The PDK used here is ASAP7 with modified .lib files: the timing, capacitance and power values were changed, while the .lef, .gds and wire RC files are unchanged. All results below are for the modified .lib, and differ from what the original PDK gives.

## src/rtl/piso_serializer_pkg.sv

```systemverilog
// piso_serializer_pkg: shared state encoding and default word width
package piso_serializer_pkg;
  localparam int DEFAULT_WIDTH = 8;
  typedef enum logic {IDLE = 1'b0, SHIFT = 1'b1} state_e;
endpackage

```

## src/rtl/piso_serializer_if.sv

```systemverilog
// piso_serializer_if: load/ready handshake and serial output bundle
interface piso_serializer_if #(parameter int WIDTH = piso_serializer_pkg::DEFAULT_WIDTH);
  logic             load;
  logic [WIDTH-1:0] din;
  logic             ready;
  logic             Q;
  logic             valid;
  logic             done;
  modport master (output load, din, input ready, Q, valid, done);
  modport slave (input load, din, output ready, Q, valid, done);
endinterface

```

## src/rtl/piso_serializer_bit_counter.sv

```systemverilog
// piso_serializer_bit_counter: up-counter with clear, enable and terminal-count flag
module piso_serializer_bit_counter #(
  parameter int WIDTH = 8,
  localparam int CW = $clog2(WIDTH)
) (
  input  logic          clk,
  input  logic          reset,
  input  logic          clr,
  input  logic          en,
  output logic [CW-1:0] cnt,
  output logic          tc
);
  logic [CW-1:0] cnt_q, cnt_d;
  always_comb cnt_d = clr ? '0 : en ? cnt_q + 1'b1 : cnt_q;
  always_ff @(posedge clk)
    if (!reset) cnt_q <= '0;
    else cnt_q <= cnt_d;
  assign cnt = cnt_q;
  assign tc  = cnt_q == CW'(WIDTH - 1);
endmodule

```

## src/rtl/piso_serializer.sv

```systemverilog
// piso_serializer: parallel-in serial-out shifter with load/ready handshake
module piso_serializer
  import piso_serializer_pkg::*;
#(
  parameter int WIDTH     = DEFAULT_WIDTH,
  parameter bit MSB_FIRST = 1'b1,
  localparam int CW = $clog2(WIDTH)
) (
  input logic              clk,
  input logic              reset,
  piso_serializer_if.slave bus
);
  state_e           state_q, state_d;
  logic [WIDTH-1:0] sr_q, sr_d;
  logic             q_q, q_d, valid_q, valid_d, done_q, done_d, ready_q, ready_d;
  logic [CW-1:0]    cnt;
  logic             tc, accept, shifting;
  function automatic logic pick(input logic [WIDTH-1:0] x);
    return MSB_FIRST ? x[WIDTH-1] : x[0];
  endfunction
  function automatic logic [WIDTH-1:0] adv(input logic [WIDTH-1:0] x);
    return MSB_FIRST ? x << 1 : x >> 1;
  endfunction
  piso_serializer_bit_counter #(.WIDTH(WIDTH)) u_cnt (
    .clk(clk), .reset(reset), .clr(accept), .en(shifting), .cnt(cnt), .tc(tc)
  );
  // The first bit is presented on the accept edge, so sr_q always holds the bits still to go.
  always_comb begin
    accept   = state_q == IDLE && bus.load;
    shifting = state_q == SHIFT && !tc;
    state_d  = accept ? SHIFT : (state_q == SHIFT && tc) ? IDLE : state_q;
    sr_d     = accept ? adv(bus.din) : shifting ? adv(sr_q) : sr_q;
    q_d      = accept ? pick(bus.din) : shifting ? pick(sr_q) : 1'b0;
    valid_d  = accept || shifting;
    done_d   = shifting && cnt == CW'(WIDTH - 2);
    ready_d  = state_d == IDLE;
  end
  always_ff @(posedge clk)
    if (!reset) begin
      state_q <= IDLE;
      sr_q    <= '0;
      q_q     <= 1'b0;
      valid_q <= 1'b0;
      done_q  <= 1'b0;
      ready_q <= 1'b1;
    end else begin
      state_q <= state_d;
      sr_q    <= sr_d;
      q_q     <= q_d;
      valid_q <= valid_d;
      done_q  <= done_d;
      ready_q <= ready_d;
    end
  assign bus.Q     = q_q;
  assign bus.valid = valid_q;
  assign bus.done  = done_q;
  assign bus.ready = ready_q;
endmodule

```

## src/flat_wrapper.sv

```systemverilog
// flat-port wrapper written by rule: the top's interface ports become plain ports
module piso_serializer_flat import piso_serializer_pkg::*;
#(
  parameter int WIDTH     = DEFAULT_WIDTH,
  parameter bit MSB_FIRST = 1'b1,
  localparam int CW = $clog2(WIDTH)
)
  (clk, reset, bus_load, bus_din, bus_ready, bus_Q, bus_valid, bus_done);
  piso_serializer_if #(.WIDTH(WIDTH)) bus_i ();
  input logic clk;
  input logic reset;
  input wire logic [$bits(bus_i.load)-1:0] bus_load;
  input wire logic [$bits(bus_i.din)-1:0] bus_din;
  output wire logic [$bits(bus_i.ready)-1:0] bus_ready;
  output wire logic [$bits(bus_i.Q)-1:0] bus_Q;
  output wire logic [$bits(bus_i.valid)-1:0] bus_valid;
  output wire logic [$bits(bus_i.done)-1:0] bus_done;
  assign bus_i.load = bus_load;
  assign bus_i.din = bus_din;
  assign bus_ready = bus_i.ready;
  assign bus_Q = bus_i.Q;
  assign bus_valid = bus_i.valid;
  assign bus_done = bus_i.done;
  piso_serializer #(.WIDTH(WIDTH), .MSB_FIRST(MSB_FIRST)) u_core (.clk(clk), .reset(reset), .bus(bus_i));
endmodule
```

## config.mk

```make
export PLATFORM = asap7
export DESIGN_NAME = piso_serializer_flat
export DESIGN_NICKNAME = d
export VERILOG_FILES = /design/src/rtl/piso_serializer_pkg.sv /design/src/rtl/piso_serializer_if.sv /design/src/rtl/piso_serializer_bit_counter.sv /design/src/rtl/piso_serializer.sv /design/src/flat_wrapper.sv
export SDC_FILE = /design/constraint.sdc
export NUM_CORES = 1
export LEC_CHECK = 0
export BC_NLDM_LIB_FILES = /design/modified/asap7sc7p5t_AO_RVT_FF_nldm_211120.lib /design/modified/asap7sc7p5t_INVBUF_RVT_FF_nldm_220122.lib /design/modified/asap7sc7p5t_OA_RVT_FF_nldm_211120.lib /design/modified/asap7sc7p5t_SIMPLE_RVT_FF_nldm_211120.lib /design/modified/asap7sc7p5t_SEQ_RVT_FF_nldm_220123.lib
export BUFFER_PORTS_ARGS = -buffer_cell BUFx4_ASAP7_75t_R
export CAP_MARGIN = 10
export CORE_UTILIZATION = 52
export CORNER = BC
export DETAILED_ROUTE_END_ITERATION = 10
export PLACE_DENSITY = 0.81
export SLEW_MARGIN = 20
export SYNTH_ARGS = -nofsm -noshare
export SYNTH_HDL_FRONTEND = slang
export SYNTH_SLANG_ARGS = --single-unit
export TNS_END_PERCENT = 5
```

## constraint.sdc

```tcl
# times in ps, capacitances in fF
create_clock -name clk -period 125 [get_ports clk]
set_input_delay 6.25 -clock clk [delete_from_list [all_inputs] [get_ports clk]]
set_output_delay 6.25 -clock clk [all_outputs]
set_load 1 [all_outputs]
```

## asap7_excerpts/config.mk

```make
# Some lines of asap7/config.mk
# A value set with ?= is a default, which the design's own settings replace.
export DONT_USE_CELLS          = *x1p*_ASAP7* *xp*_ASAP7*
export DONT_USE_CELLS          += SDF* ICG*
export MIN_ROUTING_LAYER       ?= M2
export MIN_CLK_ROUTING_LAYER   ?= M4
export MAX_ROUTING_LAYER       ?= M7
```

## asap7_excerpts/tech.lef

```lef
# Some lines of asap7/lef/asap7_tech_1x_201209.lef
LAYER M1
  TYPE ROUTING ;
  DIRECTION VERTICAL ;
  PITCH 0.036 ;
  WIDTH 0.018 ;
END M1
LAYER M2
  TYPE ROUTING ;
  DIRECTION HORIZONTAL ;
  WIDTH 0.018 ;
  PITCH 0.045 0.036 ;
END M2
LAYER M3
  TYPE ROUTING ;
  DIRECTION VERTICAL ;
  PITCH 0.036 ;
  WIDTH 0.018 ;
END M3
LAYER M4
  TYPE ROUTING ;
  DIRECTION HORIZONTAL ;
  PITCH 0.048 ;
  WIDTH 0.024 ;
END M4
LAYER M5
  TYPE ROUTING ;
  DIRECTION VERTICAL ;
  PITCH 0.048 ;
  WIDTH 0.024 ;
END M5
LAYER M6
  TYPE ROUTING ;
  DIRECTION HORIZONTAL ;
  PITCH 0.064 ;
  WIDTH 0.032 ;
END M6
LAYER M7
  TYPE ROUTING ;
  DIRECTION VERTICAL ;
  PITCH 0.064 ;
  WIDTH 0.032 ;
  TYPE ROUTING ;
  DIRECTION VERTICAL ;
END M7
# Some lines of asap7/lef/asap7sc7p5t_28_R_1x_220121a.lef
SITE asap7sc7p5t
  CLASS CORE ;
  SIZE 0.054 BY 0.270 ;
END asap7sc7p5t
```

## asap7_excerpts/setRC.tcl

```tcl
# Some lines of asap7/setRC.tcl
# Resistance in kohm and capacitance in fF, per um of wire. Final timing uses extracted values instead.
set_layer_rc -layer M2 -resistance 4.62311E-02 -capacitance 1.84542E-01
set_layer_rc -layer M3 -resistance 3.63251E-02 -capacitance 1.53955E-01
set_layer_rc -layer M4 -resistance 2.03083E-02 -capacitance 1.89434E-01
set_layer_rc -layer M5 -resistance 1.93005E-02 -capacitance 1.71593E-01
set_layer_rc -layer M6 -resistance 1.18619E-02 -capacitance 1.76146E-01
set_layer_rc -layer M7 -resistance 1.25311E-02 -capacitance 1.47030E-01
set_wire_rc -signal -resistance 3.23151E-02 -capacitance 1.73323E-01
set_wire_rc -clock -resistance 5.13971E-02 -capacitance 1.44549E-01
```

## asap7_excerpts/modified/cells.lib

```liberty
/* modified .lib (not the original values) */
/* An excerpt, not the whole library; the values are the modified ones that the flow read. It holds,
   for a selection of cell families, the type with the most instances after synthesis (run 1). Some
   cells of the worst setup path after layout (run 1) are included. Delay tables are given for some
   arcs of that path, cut to the rows and columns near its slews and loads. Of an arc's conditions,
   only those that set its delay on the path are kept. Further tables are examples, with their first
   few index points only. All files have the units and conditions of the first. Everything else is
   left out. */
/* /design/modified/asap7sc7p5t_AO_RVT_FF_nldm_211120.lib (modified) */
library (asap7sc7p5t_AO_RVT_FF_nldm_211120) {
  delay_model : table_lookup;
  capacitive_load_unit (1,ff);
  leakage_power_unit : "1pW";
  time_unit : "1ps";
  voltage_unit : "1V";
  nom_voltage : 0.77;
  lu_table_template (delay_template_7x7_x1) {
    variable_1 : input_net_transition;
    variable_2 : total_output_net_capacitance;
  }
  power_lut_template (power_template_7x7_x1) {
    variable_1 : input_transition_time;
    variable_2 : total_output_net_capacitance;
  }
  cell (AO32x1_ASAP7_75t_R) {
    area : 0.11664;
    leakage_power () {
      value : 139.405;
    }
    pin (Y) {
      direction : output;
      function : "(A1 * A2 * A3) + (B1 * B2)";
      timing () {
        related_pin : "A1";
        timing_sense : positive_unate;
        timing_type : combinational;
        when : "(A2 * A3 * B1 * !B2)";
        cell_fall (delay_template_7x7_x1) {
          index_1 ("5, 10, 20");
          index_2 ("0.72, 1.44");
          values ( \
            "11.4356, 12.8851", \
            "12.0727, 13.5121", \
            "13.3647, 14.8103" \
          );
        }
      }
      internal_power () {
        related_pin : "B2";
        when : "(!A1 * !A2 * !A3 * B1)";
        rise_power (power_template_7x7_x1) {
          index_1 ("5, 10, 20");
          index_2 ("0.72, 1.44, 2.88");
          values ( \
            "0.210806, 0.218475, 0.227177", \
            "0.204807, 0.21194, 0.220576", \
            "0.198939, 0.201539, 0.211357" \
          );
        }
      }
    }
    pin (A1) {
      direction : input;
      capacitance : 0.567052;
    }
    pin (A2) {
      direction : input;
      capacitance : 0.479132;
    }
    pin (A3) {
      direction : input;
      capacitance : 0.527797;
    }
    pin (B1) {
      direction : input;
      capacitance : 0.495627;
    }
    pin (B2) {
      direction : input;
      capacitance : 0.451951;
    }
  }
}
/* /design/modified/asap7sc7p5t_INVBUF_RVT_FF_nldm_220122.lib (modified) */
library (asap7sc7p5t_INVBUF_RVT_FF_nldm_211120) {
  lu_table_template (delay_template_7x7_x1) {
    variable_1 : input_net_transition;
    variable_2 : total_output_net_capacitance;
  }
  cell (BUFx2_ASAP7_75t_R) {
    area : 0.0729;
    leakage_power () {
      value : 83.4995;
    }
    pin (Y) {
      direction : output;
      function : "A";
      timing () {
        related_pin : "A";
        timing_sense : positive_unate;
        timing_type : combinational;
        cell_rise (delay_template_7x7_x1) {
          index_1 ("5, 10");
          index_2 ("1.44, 2.88, 5.76");
          values ( \
            "6.80149, 8.02727, 10.2009", \
            "7.61875, 8.84141, 11.0163" \
          );
        }
      }
    }
    pin (A) {
      direction : input;
      capacitance : 0.519338;
    }
  }
  cell (INVx1_ASAP7_75t_R) {
    area : 0.04374;
    leakage_power () {
      value : 35.8778;
    }
    pin (Y) {
      direction : output;
      function : "!A";
      timing () {
        related_pin : "A";
        timing_sense : negative_unate;
        timing_type : combinational;
        cell_rise (delay_template_7x7_x1) {
          index_1 ("5, 10, 20");
          index_2 ("0.72, 1.44, 2.88");
          values ( \
            "3.96401, 5.47127, 8.42272", \
            "5.09206, 6.75476, 9.69291", \
            "6.68848, 8.89704, 12.3772" \
          );
        }
      }
    }
    pin (A) {
      direction : input;
      capacitance : 0.533298;
    }
  }
}
/* /design/modified/asap7sc7p5t_OA_RVT_FF_nldm_211120.lib (modified) */
library (asap7sc7p5t_OA_RVT_FF_nldm_211120) {
  lu_table_template (delay_template_7x7_x1) {
    variable_1 : input_net_transition;
    variable_2 : total_output_net_capacitance;
  }
  cell (OA211x2_ASAP7_75t_R) {
    area : 0.11664;
    leakage_power () {
      value : 188.976;
    }
    pin (Y) {
      direction : output;
      function : "(A1 * B * C) + (A2 * B * C)";
      timing () {
        related_pin : "C";
        timing_sense : positive_unate;
        timing_type : combinational;
        when : "(A1 * A2 * B)";
        cell_fall (delay_template_7x7_x1) {
          index_1 ("5, 10, 20");
          index_2 ("1.44, 2.88, 5.76, 11.52");
          values ( \
            "21.1721, 23.4375, 27.0368, 33.0687", \
            "22.3631, 24.6389, 28.2481, 34.2692", \
            "24.922, 27.2016, 30.7991, 36.8484" \
          );
        }
      }
    }
    pin (A1) {
      direction : input;
      capacitance : 0.492461;
    }
    pin (A2) {
      direction : input;
      capacitance : 0.519081;
    }
    pin (B) {
      direction : input;
      capacitance : 0.397685;
    }
    pin (C) {
      direction : input;
      capacitance : 0.407008;
    }
  }
}
/* /design/modified/asap7sc7p5t_SIMPLE_RVT_FF_nldm_211120.lib (modified) */
library (asap7sc7p5t_SIMPLE_RVT_FF_nldm_250407) {
  lu_table_template (delay_template_7x7) {
    variable_1 : input_net_transition;
    variable_2 : total_output_net_capacitance;
  }
  power_lut_template (power_template_7x7) {
    variable_1 : input_transition_time;
    variable_2 : total_output_net_capacitance;
  }
  cell (AND2x2_ASAP7_75t_R) {
    area : 0.08748;
    cell_leakage_power : 139.826;
    leakage_power () {
      value : 139.826;
    }
    pin (Y) {
      direction : output;
      function : "(A * B)";
      timing () {
        related_pin : "A";
        timing_sense : positive_unate;
        timing_type : combinational;
        cell_rise (delay_template_7x7) {
          index_1 ("5, 10");
          index_2 ("1.44, 2.88, 5.76");
          values ( \
            "12.3142, 14.4228, 18.0601", \
            "13.1362, 15.2427, 18.8752" \
          );
        }
      }
      internal_power () {
        related_pin : "B";
        rise_power (power_template_7x7) {
          index_1 ("5, 10");
          index_2 ("1.44, 2.88, 5.76");
          values ( \
            "0.947057, 0.978683, 1.00912", \
            "0.932737, 0.960381, 0.993901" \
          );
        }
      }
    }
    pin (A) {
      direction : input;
      capacitance : 0.588148;
    }
    pin (B) {
      direction : input;
      capacitance : 0.600091;
    }
  }
  cell (NAND2x1_ASAP7_75t_R) {
    area : 0.08748;
    cell_leakage_power : 124.139;
    leakage_power () {
      value : 124.139;
    }
    pin (Y) {
      direction : output;
      function : "(!A) + (!B)";
      timing () {
        related_pin : "A";
        timing_sense : negative_unate;
        timing_type : combinational;
        cell_rise (delay_template_7x7) {
          index_1 ("5, 10, 20");
          index_2 ("0.72, 1.44");
          values ( \
            "5.11826, 6.43975", \
            "6.20003, 7.52941", \
            "8.11424, 9.69599" \
          );
        }
      }
    }
    pin (A) {
      direction : input;
      capacitance : 0.798445;
    }
    pin (B) {
      direction : input;
      capacitance : 0.799607;
    }
  }
  cell (OR2x2_ASAP7_75t_R) {
    area : 0.08748;
    cell_leakage_power : 178.354;
    leakage_power () {
      value : 178.354;
    }
    pin (Y) {
      direction : output;
      function : "(A) + (B)";
    }
    pin (A) {
      direction : input;
      capacitance : 0.447813;
    }
    pin (B) {
      direction : input;
      capacitance : 0.446193;
    }
  }
  cell (OR4x1_ASAP7_75t_R) {
    area : 0.10206;
    pin (Y) {
      direction : output;
      function : "(A) + (B) + (C) + (D)";
      timing () {
        related_pin : "C";
        timing_sense : positive_unate;
        timing_type : combinational;
        cell_fall (delay_template_7x7) {
          index_1 ("10, 20, 40");
          index_2 ("0.72, 1.44, 2.88");
          values ( \
            "13.9884, 15.5377, 18.0809", \
            "14.9426, 16.4899, 19.0333", \
            "16.5492, 18.155, 20.7303" \
          );
        }
      }
    }
    pin (A) {
      direction : input;
      capacitance : 0.512405;
    }
    pin (B) {
      direction : input;
      capacitance : 0.478643;
    }
    pin (C) {
      direction : input;
      capacitance : 0.477621;
    }
    pin (D) {
      direction : input;
      capacitance : 0.491746;
    }
  }
}
/* /design/modified/asap7sc7p5t_SEQ_RVT_FF_nldm_220123.lib (modified) */
library (asap7sc7p5t_SEQ_RVT_FF_nldm_220123) {
  lu_table_template (delay_template_7x7) {
    variable_1 : input_net_transition;
    variable_2 : total_output_net_capacitance;
  }
  power_lut_template (passive_power_template_7x1) {
    variable_1 : input_transition_time;
  }
  cell (DFFHQNx1_ASAP7_75t_R) {
    area : 0.2916;
    leakage_power () {
      value : 185.359;
    }
    pin (QN) {
      direction : output;
      function : "IQN";
      timing () {
        related_pin : "CLK";
        timing_sense : non_unate;
        timing_type : rising_edge;
        cell_fall (delay_template_7x7) {
          index_1 ("10, 20");
          index_2 ("1.44, 2.88, 5.76");
          values ( \
            "25.7488, 29.7355, 35.8483", \
            "27.6228, 31.6054, 37.7201" \
          );
        }
      }
    }
    pin (CLK) {
      direction : input;
      capacitance : 0.54289;
      internal_power () {
        when : "(!D * !QN)";
        fall_power (passive_power_template_7x1) {
          index_1 ("5, 10, 20");
          values ( \
            "0.802932, 0.796451, 0.790682" \
          );
        }
      }
    }
    pin (D) {
      direction : input;
      capacitance : 0.646204;
    }
    ff (IQN,IQNN) {
      clocked_on : "CLK";
      next_state : "!D";
    }
  }
}
```

(results with the modified .lib)
Yosys cells after proc, flatten, opt, wreduce, memory -nomap -nowiden
Cells that the tools add are included.
{"block": "op_classes", "n_addsub": 1, "multipliers": 0, "div": 0, "n_lt_le_gt_ge": 0, "n_eq_ne": 2, "shift": 0, "muxes": 6, "n_bitwise": 3, "n_reduce_logical": 8}
{"cell": "8-bit two-way mux", "n": 2}
{"cell": "3-bit equality test, second input constant", "n": 2}
{"cell": "1-bit logical AND", "n": 4}
{"cell": "1-bit two-way mux", "n": 4}
{"cell": "3-bit by 1-bit adder with 3-bit output, second input constant", "n": 1}
{"cell": "1-bit inverter", "n": 3}
{"cell": "2-bit nonzero test", "n": 1}
{"cell": "2-bit OR reduction", "n": 1}
{"cell": "1-bit logical NOT", "n": 1}
{"cell": "1-bit logical OR", "n": 1}
{"block": "totals", "ff_bits": 15, "latchBits": 0, "ram_bits": 0, "mem_bits_ro": 0, "input_bits": 11, "mem_count": 0}

Logic depth before layout (Yosys ltp)
Gate-level depths: netlist (run 1).
{"block": "logic_depth", "ltp_word": 5, "mapped_depth": 4, "ltp_nobuf": 3}

Cells and area by module
Synthesis (run 1) repeated with hierarchy kept, for this count alone.
{"block": "unflattened", "hier_cells": 65, "hier_area_um2": 8.675}
{"mod": "piso_serializer", "n_inst": 1, "cells_each": 45, "area_each_um2": 6.401, "seq_area_each_um2": 3.208}
{"mod": "piso_serializer_bit_counter", "n_inst": 1, "cells_each": 20, "area_each_um2": 2.274, "seq_area_each_um2": 0.875}

Least setup slack after synthesis (run 1)
OpenSTA, ideal clock, no wires.
{"block": "synth_timing", "kind": "register to register", "startpoint": "register u_core.bus.valid (netlist name)", "endpoint": "register u_core.sr_q[2]", "arrival_time_ps": 87.9, "required_time_ps": 121.0, "setup_slack_ps": 33.0, "path_stages_with_launch": 5, "path_cell_list": "DFFHQNx1 -> OR4x1 -> OA211x2 -> BUFx6f -> AO32x1"}
{"element": "end signal, assigned", "line_no": "piso_serializer.sv:48", "rtl": "sr_q <= sr_d;"}
{"element": "end, declared", "line_no": "piso_serializer.sv:14", "rtl": "logic [WIDTH-1:0] sr_q, sr_d;"}

Cells and area after synthesis (run 1), for the excerpt's cell types
{"cell_type": "DFFHQNx1", "n": 14, "area_um2": 4.082}
{"cell_type": "INVx1", "n": 14, "area_um2": 0.612}
{"cell_type": "AND2x2", "n": 10, "area_um2": 0.875}
{"cell_type": "AO32x1", "n": 8, "area_um2": 0.933}
{"cell_type": "NAND2x1", "n": 8, "area_um2": 0.700}
{"cell_type": "OR2x2", "n": 6, "area_um2": 0.525}
{"cell_type": "OA211x2", "n": 2, "area_um2": 0.233}
{"cell_type": "BUFx2", "n": 2, "area_um2": 0.146}
{"cell_type": "OR4x1", "n": 1, "area_um2": 0.102}
{"cell_type": "other types (10)", "n": 11, "area_um2": 1.181}
{"cell_type": "total", "n": 76, "area_um2": 9.390}

Cell delays on the worst setup path of the routed design (run 1)
With extracted wires. A load is pins plus wire; the timer also models wire resistance, so a delay can differ from the table's value at that load.
{"block": "layout_path_start", "kind": "register to register", "launch_clock_arrival_ps": 16.2}
{"cell_type": "DFFHQNx1", "arc": "CLK to QN", "edge_in_out": "rise to fall", "input_wire_delay_ps": 0.0, "input_transition_ps": 10.5, "fanout": 6, "load_fF": 4.72, "cell_delay_ps": 33.6, "out_arrival_ps": 49.8}
{"cell_type": "OR4x1", "arc": "C to Y", "edge_in_out": "fall to fall", "input_wire_delay_ps": 0.2, "input_transition_ps": 24.3, "fanout": 2, "load_fF": 1.95, "cell_delay_ps": 17.7, "out_arrival_ps": 67.7}
{"cell_type": "OA211x2", "arc": "C to Y", "edge_in_out": "fall to fall", "input_wire_delay_ps": 0.1, "input_transition_ps": 9.1, "fanout": 8, "load_fF": 5.67, "cell_delay_ps": 27.8, "out_arrival_ps": 95.5}
{"cell_type": "AO32x1", "arc": "A1 to Y", "edge_in_out": "fall to fall", "input_wire_delay_ps": 0.2, "input_transition_ps": 17.1, "fanout": 1, "load_fF": 0.68, "cell_delay_ps": 12.9, "out_arrival_ps": 108.6}
{"block": "layout_capture", "arrival_time_ps": 108.7, "required_time_ps": 137.5, "setup_slack_ps": 28.9}

(results with the modified .lib)
==> flow_summary_export.csv, run 1 <==
group,metric,value,unit
status,status,"complete, no violations",
finish,antenna_cells,0,
timing,fmax,10400,MHz
power_and_ir_drop,leakagePower,0.0100,uW
placed_design,routabilityCongestion,0.461,
logic_synthesis,synthCells,76,
die,die_y,6.25,um
detailed_routing,drt-total-wl,156,um
cts,cts_tree,"done",
cts,clkTransAtPathRegs,11,ps
timing,worstMarginPinSlew,26.6,ps
job,cap_violations,0,
timing,rsz0062_at_grt,"no",
detailed_routing,drtIter0Drc,20,
cts,cts-root-buf,"BUFx2",
placed_design,pre_cts_ws,30.1,ps
critical_path,critPathMaxFanout,8,
detailed_routing,wl_per_cell,1.27,um
critical_path,required,138,ps
timing,setup_viol,0,
logic_synthesis,ys_seq_area_frac,0.435,
timing,slew_headroom,0.917,
power_and_ir_drop,p_clk_frac,0.256,
global_route,first_global_vias,679,
placed_design,dp_hpwl,118,um
power_and_ir_drop,cellInternalPower,286,uW
critical_path,slowest_stage,"DFFHQNx1",
finish,nets,105,
finish,drive_gt1_frac,0.452,
logic_synthesis,ys_types,19,
critical_path,r2r_end,"u_core.sr_q[7]",
die,core_area,17.1,um2
cts,clkLatencyLatePin,16,ps
power_and_ir_drop,power.density,31600,nW/um2
critical_path,path_cells,"OR4x1, OA211x2, AO32x1",
global_route,grt_pass1_wl,270,um
power_and_ir_drop,seq_power_share,0.553,
detailed_routing,drtPass1Iterations,2,
power_and_ir_drop,finalPower,374,uW
power_and_ir_drop,ir_drop,9.83,mV
detailed_routing,avgViaCountPerCell,5.59,
timing,hold_ws,3.41,ps
global_route,overflow,0,
timing,fin_crit,96.1,ps
logic_synthesis,synth_warnings,1,
cts,clock_path_buffers,2,
timing,setup_ws,28.9,ps
critical_path,worstSetupPathType,"register to register",
power_and_ir_drop,p_switching,87.7,uW
power_and_ir_drop,switching_share,0.234,
cts,cts_setup_buffers,0,
detailed_routing,vias,688,
die,rows,15,
critical_path,cp.arrival,109,ps
power_and_ir_drop,power_frac_comb,0.191,
critical_path,max_stage_delay,34,ps
critical_path,reg2regPathDepth,3,
critical_path,r2r_start,"u_core.bus.valid",
logic_synthesis,yosysTopAreaCell,"DFFHQNx1",
die,dieArea,39.1,um2
critical_path,end_kind,"register",
logic_synthesis,synth_top_area_frac,0.435,
placed_design,portBuffers,14,
die,start_util,0.550,
finish,final_cell_mix,"INVx1, BUFx4, DFFHQNx1",
timing,final.setup.tns,0,ps
logic_synthesis,synth.net_count,87,
timing,finalMaxSlewViolations,0,
critical_path,crit_path_start_kind,"register",
global_route,grt_max_degree,15,
logic_synthesis,ys_seq_elements,14,
min_path,min_path_cells,2,
die,boundaryPins,15,
finish,area_growth,26.1,%
logic_synthesis,syn-cell-area,9.39,um2
detailed_routing,drc,0,
cts,cts.sinks,14,
timing,period_share,0.769,
logic_synthesis,ys_top_cells_by_area,"DFFHQNx1, AO32x1, AND2x2, NAND2x1, INVx1",
cts,htreeDepth,1,
detailed_routing,ant_nets,0,
critical_path,critPathLaunch,"u_core.bus.valid",
timing,hold_viol_final,0,
die,die_w,6.25,um
cts,numCtsBuffers,3,
logic_synthesis,avgSynthCellArea,0.124,um2
critical_path,rrSetupSlack,29,ps
cts,cts_resized,0,
global_route,track_usage,0.0589,
min_path,hp-class,"input port to register",
timing,finClkSkew,1.25,ps
critical_path,endpoint,"u_core.sr_q[7]",
-- power by group through the flow --
stage | combinational (uW) | clock (uW) | sequential (uW)
CTS | 70.9 | 96.3 | 207
global route | 74.2 | 102 | 208
floorplan | 52.3 | 0 | 211
finish | 71.3 | 95.7 | 207
detailed placement | 70.7 | 0 | 212
global placement | 70.1 | 0 | 212
-- sequential cells by signal (all words and copies together) (netlist names) --
register          flops
u_core.u_cnt.cnt      3
u_core.bus.Q          1
u_core.bus.valid      1
u_core.bus.ready      1
u_core.sr_q           7
u_core.bus.done       1
-- cell families (layout without fill, tap and decap cells) --
family,after synthesis,count (layout),share of synthesized area
buf+inv,18,35,0.102
simple gates,29,29,0.280
compound gates,15,15,0.183
flops,14,14,0.435
-- critical path, delay by kind of cell (launching register included) --
kind | cells | cell delay, ps
simple gates | 1 | 18
flops | 1 | 34
compound gates | 2 | 41
-- layer usage --
| layer | vias to the layer above | routed length [um] | share of wire | global-route usage |
|---|---|---|---|---|
| M3 | 47 | 71 | 0.46 | 0.113 |
| M6 | 0 | 0 | 0 | 0 |
| M2 | 344 | 56 | 0.36 | 0.115 |
| M5 | 0 | 9 | 0.058 | 0.0333 |
| M7 | - | 0 | 0 | 0 |
| M4 | 10 | 18 | 0.12 | 0.0290 |
| M1 | 287 | - | - | - |
-- layout make-up --
type	instances	area, um2
multi-input cells	44	4.34
fillers	95	5.22
well taps	30	0.875
flip-flops and latches	14	4.08
repair buffers	16	1.59
clock buffers	3	0.219
clock inverters	1	0.0583
inverters	15	0.671
-- worst min path at each step --
| stage | startpoint | end | slack [ps] |
|---|---|---|---|
| detailed placement | bus_din[0] | u_core.sr_q[1] | 18 |
| floorplan | bus_din[0] | u_core.sr_q[1] | 9 |
| finish | reset | u_core.sr_q[1] | 3 |
| global route | reset | u_core.u_cnt.cnt[1] | 3 |
| global placement | bus_din[0] | u_core.sr_q[1] | 18 |
| CTS | bus_din[0] | u_core.sr_q[1] | 0.2 |
-- cells in the mapped netlist, drive strengths merged --
| master | count |
|---|---|
| INV | 15 |
| DFFHQN | 14 |
| AND2 | 10 |
| AO32 | 8 |
| NAND2 | 8 |
| OR2 | 6 |
| BUF | 3 |
| OA211 | 2 |
| OA21 | 2 |
| OR4 | 2 |
| AND4 | 1 |
| AND5 | 1 |
| AO21 | 1 |
| OAI21 | 1 |
| OAI22 | 1 |
| OR3 | 1 |
-- through the flow --
step	util	cell area, um2	std cells
floorplan	-	9.39	76
global placement	0.674	11.5	118
detailed placement	0.674	11.5	118
CTS	0.690	11.8	122
global route	0.694	11.8	123
finish	0.694	11.8	123
-- timing repair --
| item | CTS | global route |
|---|---|---|
| endpoints found under the hold margin | 0 | 1 |
| setup endpoints to repair | 0 | 0 |
| hold buffers | 0 | 1 |
No activity file was read; power rests on OpenSTA's default activity.
==> inputs of run 2 (changes only) <==
- CORE_UTILIZATION: 52 -> 47
- PLACE_DENSITY: 0.81 -> 0.78
- clock period: 125 -> 80 ps (I/O delays scaled with it)
(results with the modified .lib)
==> run 2 against run 1 <==
The flow now finishes with violations (setup timing). Utilization down 3.6 points. Final cell count up 6.5%. Via count up 3.5%. Setup slack worse by 32 ps. First-iteration DRC count down 10%. Critical endpoint is now u_core.sr_q[6]. Largest power group unchanged.
==> flow_summary_export.csv, run 2 (same netlist as run 1, synthesis figures left out) <==
group,metric,value,unit
cts,clkLatencyLatePin,16,ps
status,violations,"setup timing",
power_and_ir_drop,ir_drop,12.6,mV
critical_path,crit_path_start_kind,"register",
min_path,min_path_cells,2,
global_route,grt_use_m3,0.107,
finish,largest_reg_flops,7,
power_and_ir_drop,switching_share,0.227,
global_route,busiest_layer,"M3",
power_and_ir_drop,p_switching,133,uW
cts,clock_path_buffers,2,
detailed_routing,avgViaCountPerCell,5.44,
global_route,first_global_vias,748,
critical_path,critPathMaxFanout,8,
placed_design,dp_hpwl,120,um
die,rows,16,
placed_design,pre_cts_ws,-2.58,ps
power_and_ir_drop,leakagePower,0.0109,uW
power_and_ir_drop,power_frac_comb,0.218,
cts,htreeDepth,1,
global_route,track_usage,0.0526,
status,status,"finished, violations left",
critical_path,required,93,ps
global_route,grt_max_degree,15,
timing,finalMaxSlewViolations,0,
finish,final_cell_mix,"INVx1, BUFx4, DFFHQNx1",
job,cap_violations,0,
power_and_ir_drop,cellInternalPower,454,uW
timing,period_share,1.04,
die,core_area,19.1,um2
global_route,overflow,0,
die,die_w,6.47,um
critical_path,cp.arrival,96,ps
timing,setup_ws,-3.33,ps
die,dieArea,41.8,um2
timing,setup_viol,6,
global_route,grt_pass1_wl,276,um
cts,cts_tree,"done",
detailed_routing,ant_nets,0,
finish,area_growth,34.0,%
detailed_routing,drtPass1Iterations,3,
critical_path,reg2regPathDepth,3,
critical_path,end_kind,"register",
die,boundaryPins,15,
timing,worstMarginPinSlew,23.1,ps
timing,hold_viol_final,0,
power_and_ir_drop,seq_power_share,0.545,
min_path,hp-class,"input port to register",
die,start_util,0.491,
placed_design,post_dp_cell_area,12.3,um2
timing,finClkSkew,0.957,ps
finish,largest-register,"u_core.sr_q",
timing,fin_crit,83.3,ps
critical_path,worstSetupPathType,"register to register",
timing,slew_headroom,0.928,
detailed_routing,drtIter0Drc,18,
timing,rsz0062_at_grt,"yes",
finish,drive_gt1_frac,0.485,
placed_design,routabilityCongestion,0.494,
finish,postLayoutCellArea,12.6,um2
detailed_routing,drt-total-wl,155,um
cts,cts-root-buf,"BUFx2",
cts,cts.sinks,14,
finish,final_util,0.658,
global_route,use_m4,0.0260,
power_and_ir_drop,p_clk_frac,0.236,
power_and_ir_drop,finalPower,587,uW
detailed_routing,drc,0,
cts,cts_setup_buffers,0,
cts,numCtsBuffers,3,
timing,final.setup.tns,-17.7,ps
finish,antenna_cells,0,
die,die_y,6.47,um
detailed_routing,wl_per_cell,1.18,um
detailed_routing,vias,712,
cts,clkTransAtPathRegs,10,ps
finish,nets,112,
placed_design,portBuffers,14,
timing,fmax,12000,MHz
global_route,use_m2,0.0950,
power_and_ir_drop,power.density,46700,nW/um2
run 2: cell count changes in the layout (fill, tap and decap cells not counted):
cell,delta
INVx2,-2
BUFx3,+5
BUFx6f,+2
INVx3,+1
run 2: metal layers:
layer	vias up	wire, um
M1	300	-
M2	365	53
M3	38	77
M4	9	16
M5	0	7
M6	0	0
M7	-	0
run 2: power groups by stage:
stage,clock network (uW),registers (uW),logic (uW)
after global placement,0,328,126
after CTS,141,321,128
after detailed placement,0,328,127
after global routing,150,321,133
after floorplan,0,330,81.8
final,139,320,128
run 2: final timing paths:
check,start,endpoint,slack (ps)
min reg2reg,u_core.sr_q[4],u_core.sr_q[5],31
min,reset,u_core.u_cnt.cnt[1],1
max,u_core.u_cnt.cnt[1],u_core.sr_q[6],-3
max reg2reg,u_core.u_cnt.cnt[1],u_core.sr_q[6],-3
run 2: cell type report:
class,instances,area [um2]
clock buffers,3,0.219
inverters,15,0.685
fillers,129,6.55
repair buffers,23,2.32
well taps,32,0.933
multi-input cells,44,4.34
flip-flops and latches,14,4.08
run 2: critical path, cell delays in order, from the launching register on:
cell,delay (ps)
DFFHQNx1,25
OR4x1,15
OA211x2,26
AO32x1,13
run 2: timing repair:
action                     in CTS  in global routing
hold buffers                    1                  0
hold endpoints to repair        1                  0
gates resized for setup         0                  1
setup endpoints to repair       6                  8
pin swaps                       0                  0
run 2: stage by stage:
stage / cells / hold slack (ps)
floorplan: 76 / 6.72
global placement: 127 / 15.6
detailed placement: 127 / 15.6
CTS: 131 / 1.38
global route: 131 / 1.00
finish: 131 / 1.18
==> inputs of run 3 (changes only) <==
- REMOVE_ABC_BUFFERS: default -> 1
(results with the modified .lib)
==> run 3 against run 2 <==
The flow still finishes with violations (setup timing). Critical path depth stayed put. Final cell count stayed put. Routed wire length is 3.9% higher. Non-clock buffer count is 1 lower. Maximum frequency is 2.4% lower. Combinational power hardly changed. Worst hold slack worse by 0.76 ps. Power is 2.2% higher. Utilization is 0.23 points lower. Count of clock-buffer cells in the layout stayed put.
==> flow_summary_export.csv, run 3 (same netlist as run 1, synthesis figures left out) <==
group,metric,value,unit
status,status,"finished, violations left",
status,violations,"setup timing",
finish,area_growth,33.5,%
timing,hold_ws,0.423,ps
detailed_routing,drc,0,
cts,htreeDepth,1,
placed_design,routabilityCongestion,0.475,
cts,cts_resized,0,
detailed_routing,avgViaCountPerCell,5.23,
global_route,track_usage,0.0535,
power_and_ir_drop,power.density,47800,nW/um2
timing,setup_viol,7,
cts,clkTransAtPathRegs,11,ps
placed_design,dp_hpwl,120,um
min_path,hp-class,"input port to register",
placed_design,post_dp_cell_area,12.2,um2
die,die_y,6.47,um
cts,clock_path_buffers,2,
finish,antenna_cells,0,
timing,rsz0062_at_grt,"yes",
finish,drive_gt1_frac,0.485,
detailed_routing,dr_wl_m4,11,um
timing,worstMarginPinSlew,23.6,ps
die,core_area,19.1,um2
cts,cts.sinks,14,
detailed_routing,drt-total-wl,161,um
critical_path,worstSetupPathType,"register to register",
power_and_ir_drop,finalPower,600,uW
detailed_routing,m3_length,77,um
timing,slew_headroom,0.926,
cts,cts_setup_buffers,0,
min_path,hold_end,"u_core.u_cnt.cnt[1]",
min_path,hp-start,"reset",
critical_path,slowest_stage,"DFFHQNx1",
die,dieArea,41.8,um2
finish,largest_reg_flops,7,
timing,setup_ws,-5.42,ps
detailed_routing,vias,685,
detailed_routing,drtPass1Iterations,3,
die,start_util,0.491,
global_route,overflow,0,
global_route,grt_pass1_wl,277,um
finish,nets,111,
die,rows,16,
critical_path,rrSetupSlack,-5,ps
timing,finClkSkew,1.24,ps
critical_path,critPathLaunch,"u_core.u_cnt.cnt[1]",
cts,cts-root-buf,"BUFx2",
finish,postLayoutCellArea,12.5,um2
critical_path,required,93,ps
critical_path,reg2regPathDepth,3,
critical_path,critPathMaxFanout,8,
critical_path,max_stage_delay,27,ps
global_route,grt_max_degree,15,
timing,fmax,11700,MHz
critical_path,r2r_start,"u_core.u_cnt.cnt[1]",
critical_path,crit_path_start_kind,"register",
timing,final.setup.tns,-31.8,ps
global_route,first_global_vias,695,
cts,clkLatencyLatePin,16,ps
critical_path,end_kind,"register",
finish,final_cell_mix,"INVx1, BUFx4, DFFHQNx1",
cts,cts_tree,"done",
detailed_routing,drtIter0Drc,17,
power_and_ir_drop,leakagePower,0.0108,uW
finish,largest-register,"u_core.sr_q",
min_path,min_path_cells,2,
placed_design,pre_cts_ws,-4.16,ps
power_and_ir_drop,ir_drop,13.5,mV
cts,numCtsBuffers,3,
critical_path,cp.arrival,98,ps
placed_design,portBuffers,14,
detailed_routing,wl_m2,61,um
timing,hold_viol_final,0,
timing,fin_crit,85.4,ps
job,cap_violations,0,
die,die_w,6.47,um
critical_path,r2r_end,"u_core.sr_q[3]",
timing,finalMaxSlewViolations,0,
detailed_routing,ant_nets,0,
detailed_routing,wl_per_cell,1.23,um
die,boundaryPins,15,
timing,period_share,1.07,
critical_path,path_cells,"OR4x1, OA211x2, AO32x1",
## run 3: changes by cell type in the layout (fill, tap and decap cells not counted)
cell   delta
BUFx3     -1
INVx2     +2
INVx3     -1
## run 3: per-layer routing
metal	share of wire	track usage
M4	0.068	0.0190
M3	0.48	0.0957
M7	0	0
M6	0	0
M2	0.38	0.115
M5	0.062	0.0359
## run 3: repair_timing
| item | in CTS | in global routing |
|---|---|---|
| hold endpoints to repair | 1 | 0 |
| setup endpoints to repair | 7 | 7 |
| hold buffers | 1 | 0 |
| pin swaps | 1 | 1 |
## run 3: report_power, final
part           internal, uW  total (uW)  switching [uW]
Combinational          82.7         125            42.6
Sequential              313         320            7.22
Clock                  60.8         154            93.4
Total                   457         600             143
## run 3: area by class of cell
cell class                      instances  area [um2]
Timing Repair Buffer                   22        2.23
Clock buffer                            3       0.219
Multi-Input combinational cell         44        4.34
Sequential cell                        14        4.08
Inverter                               15       0.671
Fill cell                              95        6.59
Clock inverter                          1      0.0583
Tap cell                               32       0.933
## run 3: worst max-delay path by stage
stage,depth (start not counted),end,slack [ps]
finish,3,u_core.sr_q[3],-5
global route,3,u_core.sr_q[5],-6
CTS,3,u_core.sr_q[5],-4
detailed placement,3,u_core.sr_q[3],-4
global placement,3,u_core.sr_q[3],-2
floorplan,3,u_core.u_cnt.cnt[0],-13
## run 3: critical path, delay by kind of cell (launching register included)
kind / cells / cell delay, ps
and+or+nand+nor: 1 / 15
DFF: 1 / 27
AOI/OAI and AO/OA: 2 / 39
## run 3: metrics by stage
step	util	cells
global placement	0.637	126
floorplan	-	73
finish	0.655	131
CTS	0.655	131
detailed placement	0.637	126
global route	0.655	131
